$ cat src/rtl/uart_rx_block.sv
// uart_rx_block
//   Receive-side UART front end for the register-map bridge. It turns the
//   asynchronous rx line into 8N1 bytes, sent LSB first. After the last good
//   byte it raises a one-shot block-timeout strobe once the line has stayed
//   idle for TIMEOUT_BITS bit periods.
//
// Ports
//   clk              system clock
//   rst_n            asynchronous, active-low reset
//   rx               serial line, idle high, not synchronised to clk
//   rx_data_out      last good byte; holds until the next good byte
//   rx_data_valid    1-cycle strobe: rx_data_out updated this cycle
//   rx_block_timeout 1-cycle strobe: idle timeout after the last good byte
//   rx_frame_error   1-cycle strobe: stop bit sampled low
//
// Build option
//   UART_RX_MAJORITY_EN  when defined, each start, data and stop sample is
//                        the 2-of-3 majority of rxs around the sample cycle.
//
// State | meaning
// ------+-----------------------------------------------------------
// IDLE  | line idle, waiting for rxs low; runs the idle timeout
// START | waiting half a bit period to confirm the start bit
// DATA  | shifting in 8 data bits, one per bit period
// STOP  | sampling the stop bit
// BREAK | stop bit was low; waiting for the line to return high
`timescale 1ns/1ps
module uart_rx_block #(
  parameter int CLK_FREQ_HZ  = 27_000_000,
  parameter int BAUD_RATE    = 115200,
  parameter int TIMEOUT_BITS = 20
) (
  input  logic       clk,
  input  logic       rst_n,
  input  logic       rx,
  output logic [7:0] rx_data_out,
  output logic       rx_data_valid,
  output logic       rx_block_timeout,
  output logic       rx_frame_error
);

  localparam int DIV    = (CLK_FREQ_HZ + BAUD_RATE/2) / BAUD_RATE;
  localparam int HALF   = DIV / 2;
  localparam int TO_CYC = TIMEOUT_BITS * DIV;
  localparam int BW     = $clog2(DIV);
  localparam int TW     = $clog2(TO_CYC + 1);

  typedef enum logic [2:0] {IDLE, START, DATA, STOP, BREAK} state_t;

  state_t          state_q, state_d;
  logic [BW-1:0]   baud_q, baud_d;
  logic [2:0]      bit_q, bit_d;
  logic [7:0]      shift_q, shift_d;
  logic [7:0]      data_q, data_d;
  logic            valid_q, valid_d;
  logic            ferr_q, ferr_d;
  logic            to_q, to_d;
  logic            armed_q, armed_d;
  logic [TW-1:0]   idle_q, idle_d;
  logic            sync1_q, rxs_q;
  logic            samp;

  always_ff @(posedge clk or negedge rst_n) begin
    if (!rst_n) begin
      sync1_q <= 1'b1;
      rxs_q   <= 1'b1;
    end else begin
      sync1_q <= rx;
      rxs_q   <= sync1_q;
    end
  end

`ifdef UART_RX_MAJORITY_EN
  // sync1_q already holds next cycle's rxs, so the sample+1 term is free and
  // strobe timing does not move.
  logic rxs_d1_q;
  always_ff @(posedge clk or negedge rst_n) begin
    if (!rst_n) rxs_d1_q <= 1'b1;
    else        rxs_d1_q <= rxs_q;
  end
  assign samp = (rxs_d1_q & rxs_q) | (rxs_d1_q & sync1_q) | (rxs_q & sync1_q);
`else
  assign samp = rxs_q;
`endif

  always_ff @(posedge clk or negedge rst_n) begin
    if (!rst_n) begin
      state_q <= IDLE;
      baud_q  <= '0;
      bit_q   <= '0;
      shift_q <= '0;
      data_q  <= '0;
      valid_q <= 1'b0;
      ferr_q  <= 1'b0;
      to_q    <= 1'b0;
      armed_q <= 1'b0;
      idle_q  <= '0;
    end else begin
      state_q <= state_d;
      baud_q  <= baud_d;
      bit_q   <= bit_d;
      shift_q <= shift_d;
      data_q  <= data_d;
      valid_q <= valid_d;
      ferr_q  <= ferr_d;
      to_q    <= to_d;
      armed_q <= armed_d;
      idle_q  <= idle_d;
    end
  end

  always_comb begin
    state_d = state_q;
    baud_d  = baud_q + BW'(1);
    bit_d   = bit_q;
    shift_d = shift_q;
    data_d  = data_q;
    valid_d = 1'b0;
    ferr_d  = 1'b0;
    to_d    = 1'b0;
    armed_d = armed_q;
    idle_d  = idle_q;

    case (state_q)
      IDLE: begin
        baud_d = '0;
        if (!rxs_q) state_d = START;
      end
      START: begin
        if (baud_q == BW'(HALF - 1)) begin
          baud_d = '0;
          bit_d  = '0;
          state_d = samp ? IDLE : DATA;
        end
      end
      DATA: begin
        if (baud_q == BW'(DIV - 1)) begin
          baud_d  = '0;
          shift_d = {samp, shift_q[7:1]};
          if (bit_q == 3'd7) state_d = STOP;
          else               bit_d   = bit_q + 3'd1;
        end
      end
      STOP: begin
        if (baud_q == BW'(DIV - 1)) begin
          baud_d = '0;
          if (samp) begin
            data_d  = shift_q;
            valid_d = 1'b1;
            state_d = IDLE;
          end else begin
            ferr_d  = 1'b1;
            state_d = BREAK;
          end
        end
      end
      BREAK: begin
        baud_d = '0;
        if (rxs_q) state_d = IDLE;
      end
      default: state_d = IDLE;
    endcase

    // A start edge in the same cycle as the terminal count wins: the counter
    // clears and the timeout is dropped, but armed stays for the next idle.
    if (valid_d) begin
      armed_d = 1'b1;
      idle_d  = '0;
    end else if (state_q == IDLE && state_d != IDLE) begin
      idle_d = '0;
    end else if (state_q == IDLE && armed_q) begin
      if (idle_q == TW'(TO_CYC - 1)) begin
        to_d    = 1'b1;
        armed_d = 1'b0;
        idle_d  = '0;
      end else begin
        idle_d = idle_q + TW'(1);
      end
    end
  end

  assign rx_data_out      = data_q;
  assign rx_data_valid    = valid_q;
  assign rx_block_timeout = to_q;
  assign rx_frame_error   = ferr_q;

endmodule

$ cat config.mk
export PLATFORM = ihp-sg13g2
export DESIGN_NAME = uart_rx_block
export DESIGN_NICKNAME = d
export VERILOG_FILES = /design/src/rtl/uart_rx_block.sv
export SDC_FILE = /design/constraint.sdc
export NUM_CORES = 1
export LEC_CHECK = 0
export BUFFER_PORTS_ARGS = -buffer_cell sg13g2_buf_2
export CAP_MARGIN = 25
export CORE_MARGIN = 24
export CORE_UTILIZATION = 60
export DETAILED_ROUTE_END_ITERATION = 7
export GPL_ROUTABILITY_DRIVEN = 0
export PLACE_DENSITY = 0.82
export SLEW_MARGIN = 20
export SYNTH_ARGS = -nofsm -noshare
export SYNTH_HDL_FRONTEND = slang
export SYNTH_SLANG_ARGS = --single-unit
export TNS_END_PERCENT = 5
$ cat constraint.sdc
create_clock -name clk -period 2.4 [get_ports clk]
set_input_delay 0.48 -clock clk [delete_from_list [all_inputs] [get_ports clk]]
set_output_delay 0.48 -clock clk [all_outputs]
set_load 0.03 [all_outputs]
==> results.json, run 1 <==
{
  "sequentialPowerShare_pct": 71.9,
  "library_cell_used_as_clock_root_buffer": "sg13g2_buf_4",
  "grt_setup_unrepaired": "no",
  "cp_max_fo": 8,
  "core-area_um2": 6630,
  "post_synth_inst_count": 220,
  "cp_num_cells": 6,
  "synth.avg_cell_area_um2": 19.1,
  "post_cts_resized": 0,
  "maxSlewViolCount": 0,
  "ys_dominant_reg_cell": "sg13g2_dfrbpq_1",
  "synth.yosys.seq_area_share_pct": 57.2,
  "period_needed_ps": 1560,
  "cts_hold_repair.buffers": 0,
  "fill_cells": 315,
  "floorplan.initialDensity_pct": 63.3,
  "finalInstanceArea_um2": 4500,
  "via_count_of_the_first_global_routing_pass": 1567,
  "finish.net_count": 252,
  "cp_slowest_stage_delay_ps": 300,
  "rr_endpoint": "rx_data_out[3]",
  "leakagePower_nw": 153,
  "die_height_um": 132,
  "critical_path_buf_inv_count": 1,
  "post-synth-top-area-cell": "sg13g2_dfrbpq_1",
  "stdcell_count": 254,
  "crit_end": "rx_data_out[3]",
  "critPathRequiredTime_ps": 2510,
  "report.final.setup_viol": 0,
  "post_synth_most_frequent_cells": "sg13g2_dfrbpq_1 (49), sg13g2_nor2_1 (28), sg13g2_mux2_1 (16)",
  "regArea_um2": 2400,
  "powerDensity_nw_per_um2": 388,
  "vdd.ir_drop.worst_uv": 14800,
  "grt_overflow_total": 0,
  "top_level_ports": 14,
  "critical_path.startpoint": "baud_q[1]",
  "fraction_of_layout_instances_using_a_drive_strength_above_1_pct": 11.4,
  "dpl.hpwl_um": 4210,
  "detailedPlace.worstSlack_ps": 850,
  "metal2_track_utilization_from_global_routing_pct": 12.4,
  "synth_fp_nets": 223,
  "final.setup_skew_ps": 6.76,
  "status": "completed",
  "grt_start_max_net_pins": 9,
  "timing.max_cap.violations": 0,
  "antenna_found_initial": 0,
  "reg2regPathDepth": 6,
  "min_path_type": "reg -> reg",
  "p_comb_share_pct": 9.8,
  "die_area_um2": 17300,
  "worst_hold_slack_ps": 190,
  "multi_input_gate_area_um2": 1670,
  "power.switching_fraction_pct": 18.5,
  "internal_power_mw": 1.42,
  "antenna-diode-count": 0,
  "cts.reportedPaths.clkPinSlew_ps": 50,
  "drt.antenna.violating_nets": 0,
  "setup-tns-final_ps": 0,
  "worstSkewPairLatency_ps": 230,
  "synth_warnings": 1,
  "drt-vias-per-instance": 6.17,
  "cts_num_sinks": 49,
  "via_count": 1568,
  "grt_use_metal4_pct": 0,
  "synthMostInstantiatedCell": "sg13g2_dfrbpq_1",
  "port_buffers": 13,
  "critical_path.top_delay_family": "simple AND/OR/NAND/NOR gates",
  "p_sw_uw": 322,
  "syn-cell-area_um2": 4200,
  "synth_area_leaders": "sg13g2_dfrbpq_1 (57%), sg13g2_mux2_1 (6.9%), sg13g2_nor2_1 (4.8%)",
  "post-route-worst-setup-slack_ps": 838,
  "htree_levels": 3,
  "postCtsSetupBuffers": 0,
  "startpoint_type": "flop",
  "dp.cells": 238,
  "tapCellCount": 0,
  "timing.final.crit_share_pct": 65.1,
  "synth_seq_cells": 49,
  "critical_path.reg2reg.startpoint": "baud_q[1]",
  "cts_buffers": 9,
  "regToRegSetupSlack_ps": 840,
  "grt_pass1_wl_um": 9290,
  "drt_pass1_iterations": 4,
  "achievable-frequency_mhz": 640,
  "max-clock-path-buffers": 2,
  "drc": 0,
  "timing_worst_setup_path_type": "reg -> reg",
  "grt-busiest-layer": "Metal2",
  "detail_route.wl_per_cell_um": 21.9,
  "end_kind": "flop",
  "worst_ep_arrival_time_ps": 1670,
  "synthDominantCellAreaShare_pct": 57.2,
  "p_r_area_growth_vs_syn_pct": 7.17,
  "clock_network_fraction_of_total_power_pct": 18.2,
  "routed_wirelength_um": 5550,
  "grt_use_total_pct": 4.71,
  "initialDrtViolationCount": 69,
  "synth_cell_type_count": 33,
  "die-width_um": 132,
  "grt.metal3_usage_pct": 7.04,
  "cts_tree": "done",
  "detailed_place.area_um2": 4330,
  "fp-row-count": 21,
  "max_fanout_violation_count": 0,
  "worst-slew-pin-transition_ps": 301,
  "cp_cell_sequence": "nand3b_1 -> nor4_2 -> nand2b_2 -> nor3_2 -> buf_1 -> mux2_1",
  "maxSlewHeadroom_pct": 88.0,
  "standard_cell_with_the_maximum_stage_delay_on_the_critical_path": "sg13g2_nor4_2",
  "report.final.hold_viol_count": 0
}
## worst min path at each step
stage | from | to | cells after the start
floorplan | sync1_q | rxs_q | 0
global placement | sync1_q | rxs_q | 0
detailed placement | sync1_q | rxs_q | 0
CTS | sync1_q | rxs_q | 0
global route | sync1_q | rxs_q | 0
finish | sync1_q | rxs_q | 0
## worst reg2reg max path: stages, from the launching register on
cell and delay, ps:
sg13g2_dfrbpq_1 230, sg13g2_nand3b_1 200, sg13g2_nor4_2 300, sg13g2_nand2b_2 130, sg13g2_nor3_2 140, sg13g2_buf_1 240
sg13g2_mux2_1 210
## power groups by stage
stage / sequential (mW) / combinational, mW / clock (mW)
after floorplan: 1.25 / 0.149 / 0
after global placement: 1.27 / 0.166 / 0
after detailed placement: 1.27 / 0.172 / 0
after CTS: 1.25 / 0.173 / 0.330
after global routing: 1.26 / 0.197 / 0.364
final: 1.26 / 0.172 / 0.318
## flip-flops by register name (all words and copies together), names as in the netlist
name,count
rxs_q,1
armed_q,1
bit_q,3
rx_data_valid,1
rx_data_out,8
rx_frame_error,1
sync1_q,1
idle_q,13
rx_block_timeout,1
state_q,3
shift_q,8
baud_q,8
## through the flow
step                total power, mW  utilization [%]
detailed placement             1.44             65.3
finish                         1.75             67.9
CTS                            1.76             67.9
floorplan                      1.39                -
global route                   1.82             67.9
global placement               1.43             65.3
## cell families after synthesis
kind of cell           share of synthesized area (%)
AND/OR/NAND/NOR                                 22.3
buffers and inverters                           3.15
AO/OA/AOI/OAI                                   3.41
XOR/XNOR                                        6.57
multiplexers                                    7.39
flip-flops                                      57.2
## routing by layer
| metal | vias to the layer above | wire (um) |
|---|---|---|
| Metal4 | 0 | 53 |
| Metal2 | 705 | 3090 |
| Metal1 | 852 | - |
| Metal5 | - | 0 |
| Metal3 | 11 | 2400 |
## area by class of cell
cell class / instances / area share (%)
clock buffer: 9 / 2.90
clock inverter: 7 / 0.847
inverter: 11 / 1.33
multi-input combinational: 153 / 37.0
sequential: 49 / 53.3
timing repair buffer: 25 / 4.56
## cell usage in the layout, fill, tap and decap left out, types with 2 or more instances in the layout
master / n
sg13g2_nor2b_1: 3
sg13g2_nor4_1: 6
sg13g2_buf_2: 13
sg13g2_xor2_1: 9
sg13g2_nand4_1: 6
sg13g2_nand2b_1: 8
sg13g2_nor3_1: 12
sg13g2_nor2_1: 28
sg13g2_or4_1: 2
sg13g2_mux2_1: 16
sg13g2_nand2_1: 13
sg13g2_nand3_1: 7
sg13g2_a22oi_1: 2
sg13g2_xnor2_1: 10
sg13g2_and2_1: 2
sg13g2_and4_1: 2
sg13g2_or2_1: 4
sg13g2_buf_1: 12
sg13g2_or2_2: 2
sg13g2_buf_4: 9
sg13g2_inv_1: 18
sg13g2_o21ai_1: 5
sg13g2_dfrbpq_1: 49
sg13g2_a21oi_1: 7
Power figures use the tool's default switching activity.
==> inputs of run 2 (changes only) <==
--- a/config.mk
+++ b/config.mk
@@ -8,10 +8,10 @@
 export BUFFER_PORTS_ARGS = -buffer_cell sg13g2_buf_2
 export CAP_MARGIN = 25
 export CORE_MARGIN = 24
-export CORE_UTILIZATION = 60
+export CORE_UTILIZATION = 59
 export DETAILED_ROUTE_END_ITERATION = 7
 export GPL_ROUTABILITY_DRIVEN = 0
-export PLACE_DENSITY = 0.82
+export PLACE_DENSITY = 0.81
 export SLEW_MARGIN = 20
 export SYNTH_ARGS = -nofsm -noshare
 export SYNTH_HDL_FRONTEND = slang
==> constraint.sdc (replaced) <==
create_clock -name clk -period 1.5 [get_ports clk]
set_input_delay 0.3 -clock clk [delete_from_list [all_inputs] [get_ports clk]]
set_output_delay 0.3 -clock clk [all_outputs]
set_load 0.03 [all_outputs]
==> run 2 against run 1 <==
Compared with the run above:
- largest power group unchanged
- non-clock buffer count grew 4
- highest routed layer unchanged
- fmax grew 16%
- critical endpoint unchanged
- sequential power rose by 60%
==> results.json, run 2 (same netlist as run 1, synthesis figures left out) <==
{
  "status": "completed",
  "drt-vias-per-instance": 6.08,
  "grt_overflow_total": 0,
  "achievable-frequency_mhz": 744,
  "maxSlewViolCount": 0,
  "period_needed_ps": 1340,
  "post_cts_resized": 0,
  "finish.net_count": 256,
  "max_fanout_violation_count": 0,
  "grt_pass1_wl_um": 9240,
  "min_path_type": "in -> reg",
  "cts_buffers": 9,
  "drc": 0,
  "core-area_um2": 6670,
  "detail_route.wl_per_cell_um": 21.3,
  "worst_ep_arrival_time_ps": 1450,
  "hold_path_depth": 2,
  "floorplan.initialDensity_pct": 63.0,
  "maxSlewHeadroom_pct": 88.9,
  "worst-slew-pin-transition_ps": 279,
  "startpoint_type": "flop",
  "p_r_area_growth_vs_syn_pct": 7.95,
  "post-route-worst-setup-slack_ps": 156,
  "critical_path.reg2reg.startpoint": "baud_q[1]",
  "final.setup_skew_ps": 6.42,
  "antenna-diode-count": 0,
  "via_count_of_the_first_global_routing_pass": 1596,
  "fraction_of_layout_instances_using_a_drive_strength_above_1_pct": 12.0,
  "layout_common_cells": "sg13g2_dfrbpq_1 (49), sg13g2_nor2_1 (28), sg13g2_inv_1 (18)",
  "timing.max_cap.violations": 0,
  "critPathRequiredTime_ps": 1610,
  "grt_use_total_pct": 4.67,
  "largest_register_by_flop_count": "idle_q",
  "reg2regPathDepth": 6,
  "drt.antenna.violating_nets": 0,
  "finalInstanceArea_um2": 4530,
  "timing_worst_setup_path_type": "reg -> reg",
  "via_count": 1568,
  "cts_num_sinks": 49,
  "cts_hold_repair.buffers": 0,
  "drt_pass1_iterations": 4,
  "die-width_um": 132,
  "top_level_ports": 14,
  "worst_hold_path.endpoint": "sync1_q",
  "vdd.ir_drop.worst_uv": 4730,
  "leakagePower_nw": 155,
  "largest_register_ff_count": 13,
  "regToRegSetupSlack_ps": 160,
  "port_buffers": 13,
  "grt_start_max_net_pins": 9,
  "timing.final.crit_share_pct": 89.6,
  "worstHoldStart": "rx",
  "powerDensity_nw_per_um2": 615,
  "setup-tns-final_ps": 0,
  "rr_endpoint": "rx_data_out[3]",
  "die_height_um": 132,
  "library_cell_used_as_clock_root_buffer": "sg13g2_buf_4",
  "grt_setup_unrepaired": "no",
  "htree_levels": 3,
  "worstSkewPairLatency_ps": 230,
  "die_area_um2": 17500,
  "postCtsSetupBuffers": 0,
  "fp-row-count": 21,
  "detailed_place.area_um2": 4360,
  "cts.reportedPaths.clkPinSlew_ps": 50,
  "cp_max_fo": 8,
  "routed_wirelength_um": 5500,
  "tapCellCount": 0,
  "cts_tree": "done",
  "layout_commonest_cell": "sg13g2_dfrbpq_1",
  "max-clock-path-buffers": 2,
  "report.final.hold_viol_count": 0,
  "end_kind": "flop",
  "dpl.hpwl_um": 4310,
  "antenna_found_initial": 0,
  "initialDrtViolationCount": 83,
  "report.final.setup_viol": 0,
  "detailedPlace.worstSlack_ps": 172
}
## run 2: per-layer routing
layer | part of all wire [%] | track usage (%) | wire length, um
Metal5 | 0 | 0 | 0
Metal3 | 45 | 7.15 | 2450
Metal2 | 53 | 12.1 | 2920
Metal4 | 2.4 | 0 | 131
## run 2: how the worst max path moves through the flow
stage	end	cells past startpoint	startpoint	slack (ps)
final	rx_data_out[3]	6	baud_q[1]	160
after global routing	rx_data_out[3]	6	baud_q[1]	40
after CTS	rx_data_out[3]	6	baud_q[1]	150
after detailed placement	rx_data_out[3]	6	baud_q[1]	170
after global placement	rx_data_out[5]	6	baud_q[1]	240
after floorplan	rx_data_out[0]	6	baud_q[1]	290
## run 2: worst max-delay path: stages (launching register included)
cell and delay, ps:
sg13g2_dfrbpq_1 230, sg13g2_nand3b_1 200, sg13g2_nor4_2 200, sg13g2_nand2b_2 110, sg13g2_nor3_2 110, sg13g2_buf_2 180
sg13g2_mux2_1 190
## run 2: where the power goes
| part | internal (mW) | switching [mW] |
|---|---|---|
| Clock | 0.235 | 0.272 |
| Combinational | 0.129 | 0.142 |
| Sequential | 1.91 | 0.0951 |
| Total | 2.28 | 0.508 |
## run 2: through the flow
| stage | hold slack (ps) | std cells | util (%) | total power, mW |
|---|---|---|---|---|
| floorplan | 184 | 220 | - | 2.23 |
| global placement | 186 | 242 | 65.4 | 2.30 |
| detailed placement | 185 | 242 | 65.4 | 2.31 |
| CTS | 165 | 258 | 68.0 | 2.80 |
| global route | 153 | 258 | 68.0 | 2.90 |
| finish | 176 | 258 | 68.0 | 2.79 |
## run 2: area by class of cell
type                       instances  area [um2]
timing repair buffer              29         238
multi-input combinational        153        1670
sequential                        49        2400
clock inverter                     7        38.1
clock buffer                       9         131
fill                             311        2140
inverter                          11        59.9
==> inputs of run 3 (changes only) <==
--- a/config.mk
+++ b/config.mk
@@ -7,7 +7,6 @@
 export LEC_CHECK = 0
 export BUFFER_PORTS_ARGS = -buffer_cell sg13g2_buf_2
 export CAP_MARGIN = 25
-export CORE_MARGIN = 24
 export CORE_UTILIZATION = 59
 export DETAILED_ROUTE_END_ITERATION = 7
 export GPL_ROUTABILITY_DRIVEN = 0
==> run 3 against run 2 <==
Compared with the run above:
- routed wire length increased by 4.0%
- register-to-register slack hardly changed
- sequential share of layout area is essentially flat
- design area about the same
- final cell count is the same
- critical path type unchanged
- largest cell class unchanged
- highest routed layer unchanged
==> results.json, run 3 (same netlist as run 1, synthesis figures left out) <==
{
  "max_fanout_violation_count": 0,
  "library_cell_used_as_clock_root_buffer": "sg13g2_buf_4",
  "worstSkewPairLatency_ps": 230,
  "antenna-diode-count": 0,
  "layout_common_cells": "sg13g2_dfrbpq_1 (49), sg13g2_nor2_1 (28), sg13g2_inv_1 (18)",
  "fp-row-count": 21,
  "timing_worst_setup_path_type": "reg -> reg",
  "detailed_place.area_um2": 4370,
  "dp.cells": 242,
  "drt_pass1_iterations": 4,
  "max-clock-path-buffers": 2,
  "stdcell_count": 258,
  "detailedPlace.worstSlack_ps": 205,
  "setup-tns-final_ps": 0,
  "cts.reportedPaths.clkPinSlew_ps": 50,
  "min_path_type": "in -> reg",
  "critPathRequiredTime_ps": 1620,
  "dpl.hpwl_um": 4200,
  "timing.max_cap.violations": 0,
  "cp_max_fo": 8,
  "largest_register_ff_count": 13,
  "routed_wirelength_um": 5720,
  "worst_hold_slack_ps": 171,
  "powerDensity_nw_per_um2": 621,
  "maxSlewViolCount": 0,
  "drt-vias-per-instance": 6.15,
  "maxSlewHeadroom_pct": 87.7,
  "cts_hold_repair.buffers": 0,
  "cts_num_sinks": 49,
  "die_area_um2": 14200,
  "floorplan.initialDensity_pct": 63.0,
  "report.final.setup_viol": 0,
  "grt_use_total_pct": 6.17,
  "core-area_um2": 6670,
  "final.setup_skew_ps": 7.91,
  "drc": 0,
  "fraction_of_layout_instances_using_a_drive_strength_above_1_pct": 12.4,
  "post-route-worst-setup-slack_ps": 158,
  "die-width_um": 119,
  "status": "completed",
  "period_needed_ps": 1340,
  "via_count_of_the_first_global_routing_pass": 1655,
  "cts_buffers": 9,
  "top_level_ports": 14,
  "timing.final.crit_share_pct": 89.5,
  "achievable-frequency_mhz": 745,
  "finish.net_count": 256,
  "tapCellCount": 0,
  "layout_commonest_cell": "sg13g2_dfrbpq_1",
  "detail_route.wl_per_cell_um": 22.2,
  "grt_overflow_total": 0,
  "finalInstanceArea_um2": 4530,
  "worst-slew-pin-transition_ps": 309,
  "p_r_area_growth_vs_syn_pct": 7.99,
  "via_count": 1586,
  "drt.antenna.violating_nets": 0,
  "htree_levels": 3,
  "leakagePower_nw": 154,
  "final_design_utilization_pct": 68.0,
  "grt_setup_unrepaired": "no",
  "initialDrtViolationCount": 95,
  "post_cts_resized": 0,
  "die_height_um": 119,
  "largest_register_by_flop_count": "idle_q",
  "antenna_found_initial": 0,
  "startpoint_type": "flop",
  "end_kind": "flop",
  "port_buffers": 13,
  "grt_pass1_wl_um": 9790,
  "report.final.hold_viol_count": 0,
  "grt_start_max_net_pins": 9,
  "worst_ep_arrival_time_ps": 1460,
  "vdd.ir_drop.worst_uv": 6650,
  "cts_tree": "done",
  "total_power_mw": 2.81,
  "postCtsSetupBuffers": 0
}
[run 3: cell types whose count changed in the layout (fill, tap and decap cells not counted)]
cell and delta:
sg13g2_buf_1 -1, sg13g2_buf_2 +1
[run 3: worst max-delay path: stages, from the launching register on]
cell and delay [ps]:
sg13g2_dfrbpq_1 230, sg13g2_nand3b_1 190, sg13g2_nor4_2 210, sg13g2_nand2b_2 110
sg13g2_nor3_2 110, sg13g2_buf_2 180, sg13g2_mux2_1 200
[run 3: final timing paths]
check	slack, ps	start	to	cells after the start
worst max-delay path	160	baud_q[1]	rx_data_out[4]	6
worst min-delay path	170	rx	sync1_q	2
worst max register to register	160	baud_q[1]	rx_data_out[4]	6
worst min register to register	200	sync1_q	rxs_q	0
max in group asynchronous	800	rst_n	idle_q[6]	3
min in group asynchronous	240	rst_n	shift_q[6]	1
[run 3: power breakdown]
group          internal [mW]  switching [mW]  total (mW)
registers               1.91          0.0974        2.01
logic                  0.129           0.153       0.282
clock network          0.235           0.286       0.521
[run 3: metal layers]
metal	wire length (um)	global-route usage (%)	up-vias
Metal5	0	0	-
Metal2	3190	16.0	704
Metal1	-	-	862
Metal4	52	0	0
Metal3	2480	9.45	20
[run 3: final cells by class]
| cell class | instances | area [um2] |
|---|---|---|
| Clock buffer | 9 | 131 |
| Fill cell | 317 | 2130 |
| Sequential cell | 49 | 2400 |
| Inverter | 11 | 59.9 |
| Multi-Input combinational cell | 153 | 1670 |
| Timing Repair Buffer | 29 | 240 |
| Clock inverter | 7 | 38.1 |
